File: src/rtl/phoneme_player.sv
// Plays one phoneme: looks up its start/length in the phoneme table, then emits one
// signed PCM sample from the sample ROM for each codec request until the length is used up.
module phoneme_player #(
    parameter int PHONEME_COUNT = 64
) (
    input  logic        clk,
    input  logic        reset,
    input  logic        start_phoneme_output,
    input  logic [7:0]  phoneme_sel,
    input  logic        audio_sample_req,
    output logic [7:0]  tbl_addr,
    input  logic [15:0] tbl_start,
    input  logic [15:0] tbl_len,
    output logic [15:0] rom_addr,
    input  logic [7:0]  rom_data,
    output logic [15:0] audio_out,
    output logic        audio_out_valid,
    output logic        phoneme_speech_busy,
    output logic        phoneme_speech_finish,
    output logic [2:0]  state_dbg
);

    typedef enum logic [2:0] {
        IDLE     = 3'd0,
        LOOKUP   = 3'd1,
        LOAD     = 3'd2,
        WAIT_REQ = 3'd3,
        FETCH    = 3'd4,
        EMIT     = 3'd5,
        DONE     = 3'd6
    } state_t;

    state_t      state;
    state_t      state_nx;
    logic [15:0] addr_cnt;
    logic [15:0] remain_cnt;
    logic [15:0] audio_hold;
    logic [15:0] sample;
    logic        code_ok;

    assign code_ok = ({24'd0, phoneme_sel} < PHONEME_COUNT);

    // Unsigned ROM byte becomes signed PCM by flipping the MSB and scaling to 16 bits.
    assign sample = {rom_data ^ 8'h80, 8'h00};

    always_comb begin
        state_nx = state;
        unique case (state)
            IDLE:     if (start_phoneme_output) state_nx = code_ok ? LOOKUP : DONE;
            LOOKUP:   state_nx = LOAD;
            LOAD:     state_nx = (tbl_len == 16'd0) ? DONE : WAIT_REQ;
            WAIT_REQ: if (audio_sample_req) state_nx = FETCH;
            FETCH:    state_nx = EMIT;
            EMIT:     state_nx = (remain_cnt == 16'd1) ? DONE : WAIT_REQ;
            DONE:     state_nx = IDLE;
            default:  state_nx = IDLE;
        endcase
    end

    // tbl_addr doubles as the latched phoneme code; it is loaded on entry to LOOKUP.
    always_ff @(posedge clk) begin
        if (reset) begin
            state      <= IDLE;
            tbl_addr   <= 8'd0;
            rom_addr   <= 16'd0;
            addr_cnt   <= 16'd0;
            remain_cnt <= 16'd0;
            audio_hold <= 16'd0;
        end else begin
            state <= state_nx;
            if (state == IDLE && start_phoneme_output && code_ok)
                tbl_addr <= phoneme_sel;
            if (state == LOAD) begin
                addr_cnt   <= tbl_start;
                remain_cnt <= tbl_len;
            end
            if (state == WAIT_REQ && audio_sample_req)
                rom_addr <= addr_cnt;
            if (state == EMIT) begin
                addr_cnt   <= addr_cnt + 16'd1;
                remain_cnt <= remain_cnt - 16'd1;
                audio_hold <= sample;
            end
        end
    end

    // ROM data arrives during EMIT, so the sample is passed straight through that cycle.
    assign audio_out             = (state == EMIT) ? sample : audio_hold;
    assign audio_out_valid       = (state == EMIT);
    assign phoneme_speech_finish = (state == DONE);
    assign phoneme_speech_busy   = (state == LOOKUP) || (state == LOAD) || (state == WAIT_REQ) ||
                                   (state == FETCH) || (state == EMIT);
    assign state_dbg             = state;

endmodule
File: config.mk
export PLATFORM = asap7
export DESIGN_NAME = phoneme_player
export DESIGN_NICKNAME = d
export VERILOG_FILES = /design/src/rtl/phoneme_player.sv
export SDC_FILE = /design/constraint.sdc
export NUM_CORES = 1
export LEC_CHECK = 0
export ABC_CLOCK_PERIOD_IN_PS = 420
export BUFFER_PORTS_ARGS = -buffer_cell BUFx2_ASAP7_75t_R
export CAP_MARGIN = 20
export CORE_MARGIN = 2
export CORE_UTILIZATION = 45
export CORNER = BC
export DETAILED_ROUTE_END_ITERATION = 12
export HOLD_SLACK_MARGIN = 5.0
export PLACE_DENSITY = 0.7
export SLEW_MARGIN = 20
export SYNTH_ARGS = -nofsm -noshare
export SYNTH_HDL_FRONTEND = slang
export SYNTH_SLANG_ARGS = --single-unit
File: constraint.sdc
# times in ps, capacitances in fF
create_clock -name clk -period 420 [get_ports clk]
set_input_delay 63 -clock clk [delete_from_list [all_inputs] [get_ports clk]]
set_output_delay 63 -clock clk [all_outputs]
set_load 3 [all_outputs]
==> results.md, run 1 <==
- After clock tree synthesis, the flow added hold-fix buffers numbering 0.
- The post-route worst hold slack is 30.9 ps.
- The largest family of logic cells by synthesized area is compound AO/OA/AOI/OAI gates.
- The number of DRC violations after detailed routing is 0.
- The setup TNS is 0 ps.
- The final-report max-slew violation count is 0.
- The number of hold violations in the final report came to 0.
- The total wirelength of the detailed-routed design is 1.19 mm.
- The number of setup buffers added after CTS is 0.
- In this run the tool buffered the top-level ports with 97 buffer cells.
- The effective utilization at floorplan is 0.471.
- The static leakage is roughly 40 nW.
- Across the routed clock network, the largest skew measured is 2.62 ps.
- For this design the top-level I/O count stands at 98.
- Routability-driven placement finished with a final weighted congestion of ~0.58.
- Summed over all layers, the global routing overflow is 0.
- The total of fill cells in the finished design is 614.
- In this run the most critical hold path is launched from tbl_start[11].
- In the final layout, the multi-input gates occupy 27.2 um2.
- Registers take 21.9 um2.
- The worst setup slack before clock tree synthesis is 109 ps.
- The maximum VDD drop is about 4.7 mV.
- The detailed placement HPWL is around 920 um.
- The tree built by TritonCTS fans out to between 70 and 80 sinks.
- The die width is 14.9 um.
- The longest clock path from root to sink contains 2 buffers.
- The tool flagged a number of max-cap violations equal to 0.
- The average detailed-routed wire length per instance is 2.02 um.
- The number of nets handed over by synthesis was 477.
- The first global-routing pass estimated between 1.5 and 2 mm of wire.
- The stage delay of the slowest cell on the critical path is 62 ps.
- Of the cells placed in the final design, the portion with a size suffix greater than 1 is 0.393.
- The first detailed-routing pass took 6 iterations.
- The post-synthesis sequential area ratio is 0.406.
- Setup violations remaining at the end of the flow were counted as 0.
- The layout-stage area growth over the synthesis result is 16.8%.
- Of all flip-flops after synthesis, the portion carrying an async set or reset was 0.
- The via count of the first global-routing pass is 3679.
- In the synthesized netlist, the number of instances is 425.
- The slowest stage of the critical path is the DFFHQNx1 cell.
- Averaged over all synthesized cells, the footprint is about 0.13 um2.
- The predominant post-synthesis flop cell is DFFHQNx1.
- For this run, the number of Yosys warnings is 1.
- The startpoint kind of the worst setup timing path is a flip-flop.
- Headroom to the max-slew limit came out at 0.400.
- The number of levels in the clock H-tree is 3.
- The flow ran to the end, and the final reports show no timing, DRC or antenna violations.
- The area share of xor/xnor cells in the synthesized design is 0.00596.
- At the pin with the least slew margin, the transition time is about 190 ps.
- The floorplan step set the die height to ~15 um.
- The final antenna diode count is 0.
- In the routed layout, each cell is associated on average with a via count of between 6 and 7.
- The TritonCTS clock tree is done.
- After clock tree synthesis, the repair step resized 0 gates.
- The clock-pin slew of the registers on the worst-case setup and hold paths is 17 ps.
- The setup slack after layout is ~61 ps.
- Setup repair after global routing left no endpoint under its margin.
- Counting the buffers created by CTS gives 9.
- In this run the worst path has a maximum fanout of 33.
- The floorplan step defined a core boundary enclosing 114 um2.
- The required time of the critical path is between 300 and 400 ps.
- For this design the ratio of total power to cell area is ~14000 nW/um2.
- The synthesized design contains 75 register bits.
- The cell that appears most often on the critical path is INVx2.
- The routed layout has 4057 vias.
- The number of antenna-violating nets in the routed design is 0.
- The row count is 39.
- The worst setup path is of the flip-flop to output port kind.
- The final net count is 559.
- Of the total synthesized cell area, the portion taken by full adders, half adders and majority gates is 0.
- Across every metal layer, demand over resource in global routing totals 0.0639.
- Total power for the finished layout comes to 0.862 mW.
- Static timing analysis puts the maximum clock frequency at 2780 MHz.
- The top cell type's share of synthesized area is 0.406.
- Entering global routing, the biggest net connects 34 pins.
- At the end of the flow the core is filled with cells to 0.550.
- By area the synthesized netlist is led by DFFHQNx1, OA211x2, NAND2x1, INVx1, NOR2x1.
- The first routing iteration left between 150 and 200 violations.
- Dividing the final minimum period by the clock period gives 0.856.
- The min-delay analysis places its worst path in the category primary input to flip-flop.
- The cell type with the highest aggregate area in the netlist is DFFHQNx1.
- Counting I/O delays and the setup requirement, the final critical path takes 359 ps.
- The synthesized-area fraction occupied by and/or/nand/nor cells is 0.237.
- The worst setup path is captured at an output port.
- The share of the synthesized area in compound gates (AO/OA/AOI/OAI) is 0.263.
- The area of the die is 223 um2.
- Clock tree synthesis selected as its root buffer the cell BUFx4.
- Walking the worst path, the cells encountered are INVx2, OR3x2, INVx2, NOR2x1, AO21x1, BUFx2.
- The later-pin clock latency in the skew report is 47 ps.
- In this run the cell area of the synthesized design comes to 53.8 um2.
- The worst setup path startpoint is state_dbg[1].
- The startpoint identified for the worst register-to-register timing path is state_dbg[1].
- At the worst endpoint, the arrival time is 296 ps.
- In this run the register-to-register setup slack is roughly 110 ps.
- The unique cell type count in the Yosys netlist is 33.
-- worst max-delay path, delay by kind of cell, from the launching register on --
| kind | cells | cell delay (ps) |
|---|---|---|
| AO/OA/AOI/OAI | 1 | 20 |
| buffers and inverters | 3 | 90 |
| flip-flops | 1 | 62 |
| AND/OR/NAND/NOR | 2 | 62 |
-- synthesized netlist by cell type (15+ instances only) --
cell,number
DFFHQNx1,75
INVx1,54
OA211x2,35
NAND2x1,28
NOR2x1,25
AO21x1,24
BUFx2,23
OR3x1,21
OA21x2,20
AND3x1,19
AND2x2,18
AOI21x1,15
-- cell type report --
cell class | count | area share
flip-flops and latches | 75 | 0.348
clock buffers | 14 | 0.0243
well taps | 78 | 0.0362
inverters | 57 | 0.0403
clock inverters | 1 | 0.00116
repair buffers | 100 | 0.118
multi-input cells | 264 | 0.433
-- layer usage --
metal | global-route usage | vias to the layer above | wire, um
M1 | - | 1643 | -
M2 | 0.142 | 2077 | 457
M3 | 0.110 | 274 | 514
M4 | 0.0325 | 63 | 144
M5 | 0.0313 | 0 | 73
M6 | 0 | 0 | 0
M7 | 0 | - | 0
-- through the flow --
stage / cells / cell area [um2]
final: 589 / 62.9
after global routing: 589 / 62.9
after CTS: 589 / 62.9
after detailed placement: 574 / 61.3
after global placement: 574 / 61.3
after floorplan: 425 / 53.8
-- report_power, final --
part	total [mW]	switching, mW	internal (mW)	leakage [nW]
Clock	0.177	0.0909	0.0858	1.22
Combinational	0.301	0.155	0.146	26.4
Sequential	0.385	0.0479	0.337	12.3
Total	0.862	0.294	0.568	39.9
-- worst paths after layout --
path / end / cells after the start
max: audio_out[8] / 6
min: addr_cnt[11] / 3
max reg2reg: remain_cnt[3] / 7
min reg2reg: tbl_addr[7] / 2
-- cell usage in the layout (no fill, tap or decap), types with 4 or more instances in the layout --
master,synthesis,layout
AO22x1,5,5
NOR2x1,25,25
AO32x1,6,6
DFFHQNx1,75,75
AND5x1,4,4
AOI21x1,15,15
AOI22x1,5,5
BUFx4,0,9
OA21x2,20,20
AND2x2,18,18
BUFx2,23,99
OR4x1,6,6
AND3x1,19,19
OR3x1,21,21
NAND2x1,28,28
OAI21x1,6,6
OA211x2,35,35
AO21x1,24,24
AND4x1,6,6
INVx1,54,54
-- flip-flops by register name, summed over array words and instances (netlist names) --
name / cells
addr_cnt: 16
audio_hold: 16
remain_cnt: 16
rom_addr: 16
tbl_addr: 8
state_dbg: 3
-- cell families (layout without fill, tap and decap cells) --
kind of cell / Yosys count / after routing
AOI/OAI and AO/OA: 124 / 124
xor gates and xnor gates: 2 / 2
buffers and inverters: 86 / 172
DFF: 75 / 75
and+or+nand+nor: 138 / 138
Power figures use the tool's default switching activity.
==> run 2, diff against run 1 <==
--- a/config.mk
+++ b/config.mk
@@ -8,12 +8,13 @@
 export ABC_CLOCK_PERIOD_IN_PS = 420
 export BUFFER_PORTS_ARGS = -buffer_cell BUFx2_ASAP7_75t_R
 export CAP_MARGIN = 20
+export CORE_ASPECT_RATIO = 0.6
 export CORE_MARGIN = 2
 export CORE_UTILIZATION = 45
 export CORNER = BC
 export DETAILED_ROUTE_END_ITERATION = 12
 export HOLD_SLACK_MARGIN = 5.0
-export PLACE_DENSITY = 0.7
+export PLACE_DENSITY_LB_ADDON = 0.25
 export SLEW_MARGIN = 20
 export SYNTH_ARGS = -nofsm -noshare
 export SYNTH_HDL_FRONTEND = slang
==> results.md, run 2 (synthesized netlist as in run 1, its figures left out) <==
- The flow ran to the end, and the final reports show no timing, DRC or antenna violations.
- The wire length on M3 was 489 um (-4.9%).
- The overall global routing resource usage is 0.0683 (+0.00439).
- The global routing's busiest layer is M2.
- The maximum clock insertion buffer count is 2 (unchanged).
- The post-route worst hold slack is 29.0 ps (-1.89 ps).
- The detailed placement HPWL is 980 um (+6.9%).
- The vertical extent of the die came to 12.5 um (-17%).
- The setup slack after layout came to 51.4 ps (-9.17 ps).
- The critical path goes through INVx2, OR3x2, INVx2, NOR2x1, AO21x1, BUFx2.
- The time the final worst path needs with I/O delays and setup is 369 ps (+9.17 ps).
- The post-cts sizing count came to 0 (unchanged).
- The internal power came to 0.638 mW (+12%).
- The total wirelength of the detailed-routed design was 1.28 mm (+7.6%).
- The transition time at the pin with the least slew margin is 186 ps (-6.52 ps).
- The number of setup violations in the final report came to 0 (unchanged).
- The maximum VDD drop is 3.96 mV (-16%).
- The first-pass GRT wire length is 1.95 mm (+4.5%).
- The sum of routed wire segments on M2 was 552 um (+21%).
- The most prevalent standard cell on the critical path is INVx2.
- The post-route cell area came to 63.4 um2 (+0.74%).
- The maximum number of pins on one net before global-route repair is 39 (+15%).
- The number of antenna-violating nets in the routed design is 0 (unchanged).
- The static leakage is 41.0 nW (+2.7%).
- The sum of M4 wire segment lengths after detailed routing is 178 um (+24%).
- The switching fraction of total power is 0.328 (-0.0130).
- The final net count is 560 (+0.18%).
- The post-placement cell area is 60.8 um2 (-0.81%).
- The total of fill cells in the finished design is 619 (+0.81%).
- The row count is 30 (-23%).
- The final-report max-slew violation count is 0 (unchanged).
- The setup TNS is 0 ps (unchanged).
- The family with the most delay on the worst path is buffers and inverters.
- The later-pin clock latency in the skew report was 48 ps (about the same).
- The buffering stage count on the worst path with inverters included is 3 (unchanged).
- The effective utilization at floorplan was 0.473 (+0.00236).
- The ratio of routed vias to standard cells came to 7.37 (+7.0%).
- The worst clock skew on the final layout is 2.84 ps (+0.218 ps).
- The number of setup buffers added after CTS came to 0 (unchanged).
- The number of buffers inserted by hold repair at cts is 0 (unchanged).
- The worst setup path startpoint is state_dbg[1].
- In the layout the commonest cells are BUFx2, DFFHQNx1, INVx1, OA211x2, NAND2x1.
- The power share of the sequential group was 0.407 (-0.039).
- The number of sinks driven by the clock tree is 75 (unchanged).
- The total via count in the routed design came to 4224 (+4.1%).
- The multi-input logic area is 27.2 um2 (unchanged).
- The arrival time reported for the critical path endpoint came to 306 ps (+9 ps).
- The clock-pin slew of the registers on the worst-case setup and hold paths was 19 ps (+2 ps).
- The endpoint identified for the worst register-to-register timing path is addr_cnt[9].
- The floorplan core area is 114 um2 (-0.50%).
- The critical path is of the flip-flop to output port type.
- The largest fanout of any net on the critical path is 38 (+15%).
- The depth of the most critical reg-to-reg path is 7 (unchanged).
- The number of violations of the max-capacitance limit is 0 (unchanged).
- The slowest stage cell on the critical path is INVx2.
- The average detailed-routed wire length per instance was 2.23 um (+11%).
- The M3 usage in global routing came to 0.108 (-0.00194).
- The via count of the first global-routing pass was 3642 (-1.0%).
- The overall power is 0.949 mW (+10%).
- The routing usage on M4 is 0.0376 (+0.00504).
- The register cell area after layout came to 21.9 um2 (unchanged).
- The source of the worst register-to-register timing path is state_dbg[1].
- The stage delay of the slowest cell on the critical path is 64 ps (+2 ps).
- The number of DRC violations after detailed routing is 0 (unchanged).
- The total clock buffers created by CTS is 9 (unchanged).
- The slack of the worst reg-to-reg path was 120 ps (+11 ps).
- The DRC violation total after the first TritonRoute iteration is 135 (-14%).
- The root buffer cell is BUFx4.
- The global-route track usage on M2 is 0.168 (+0.0258).
- The startpoint kind of the worst setup timing path is a flip-flop.
- The worst setup slack before clock tree synthesis came to 106 ps (-3.29 ps).
- The TritonCTS clock tree is done.
- The combinational share of power is 0.320 (-0.029).
- Setup repair after global routing left no endpoint under its margin.
- The worst min-delay path category is primary input to flip-flop.
- The total of buffers placed on input and output ports is 97 (unchanged).
- The proportion of layout cells with a drive suffix above 1 is 0.396 (+0.00237).
- The number of hold violations in the final report is 0 (unchanged).
- The area of the die is 226 um2 (+1.3%).
- The switching power is 0.311 mW (+5.8%).
- From synthesis to final layout, the design area changed by 17.7%.
- The routability congestion estimate was 0.542 (-6.2%).
- The global-route congestion overflow total was 0 (unchanged).
- The max-slew headroom at the worst pin is 0.420 (+0.0204).
- The die width came to 18.1 um (+21%).
- The worst setup path is captured at an output port.
- The number of placed I/O pins is 98 (unchanged).
- The period utilization was 0.878 (+0.0218).
- The number of iterations in the first detailed-routing pass came to 2 (-4).
- The required time of the critical path is 357 ps (about the same).
- The most common library cell in the layout ignoring fill and taps is BUFx2.
- The number of levels in the clock H-tree is 3 (unchanged).
- The proportion of power drawn by the clock network was 0.273 (+0.068).
- The highest attainable clock frequency came to 2710 MHz (-2.5%).
- The path length in cells of the critical path is 6 (unchanged).
- The power per cell area is 15000 nW/um2 (+9.2%).
- The final antenna diode count is 0 (unchanged).
- The most critical setup path has its endpoint at audio_out[9].
[run 2: cell count changes in the layout (fill, tap and decap cells not counted), sizes merged]
cell	before	now
INV	58	59
BUF	114	115
[run 2: area by class of cell]
type | instances | area share
multi-input cells | 264 | 0.429
inverters | 57 | 0.0400
repair buffers | 101 | 0.117
clock buffers | 14 | 0.0375
flip-flops and latches | 75 | 0.345
well taps | 60 | 0.0276
clock inverters | 2 | 0.00299
[run 2: per-stage QoR]
step	util	cells
2_1_floorplan	-	425
3_3_place_gp	0.534	557
3_5_place_dp	0.534	557
4_1_cts	0.557	573
5_1_grt	0.557	573
6_report	0.557	573
[run 2: per-layer routing]
metal,vias up,part of all wire
M1,1646,-
M2,2216,0.43
M3,306,0.38
M4,56,0.14
M5,0,0.046
M6,0,0
M7,-,0
[run 2: worst min path at each step]
stage | startpoint | endpoint | slack [ps] | cells after the start
final | tbl_start[11] | addr_cnt[11] | 29 | 3
after global routing | tbl_start[11] | addr_cnt[11] | 27 | 3
after floorplan | audio_hold[0] | audio_hold[0] | 42 | 2
after CTS | tbl_start[11] | addr_cnt[11] | 28 | 3
after global placement | tbl_addr[7] | tbl_addr[7] | 41 | 2
after detailed placement | tbl_addr[6] | tbl_addr[6] | 41 | 2
[run 2: worst min-delay path, stage by stage]
cell and delay (ps):
BUFx2 11, AOI21x1 8, AOI21x1 6
[run 2: power by group through the flow]
| stage | sequential (mW) | clock (mW) | combinational (mW) |
|---|---|---|---|
| 3_3_place_gp | 0.395 | 0 | 0.301 |
| 2_1_floorplan | 0.380 | 0 | 0.270 |
| 3_5_place_dp | 0.396 | 0 | 0.303 |
| 6_report | 0.386 | 0.259 | 0.304 |
| 5_1_grt | 0.388 | 0.268 | 0.319 |
| 4_1_cts | 0.385 | 0.261 | 0.304 |
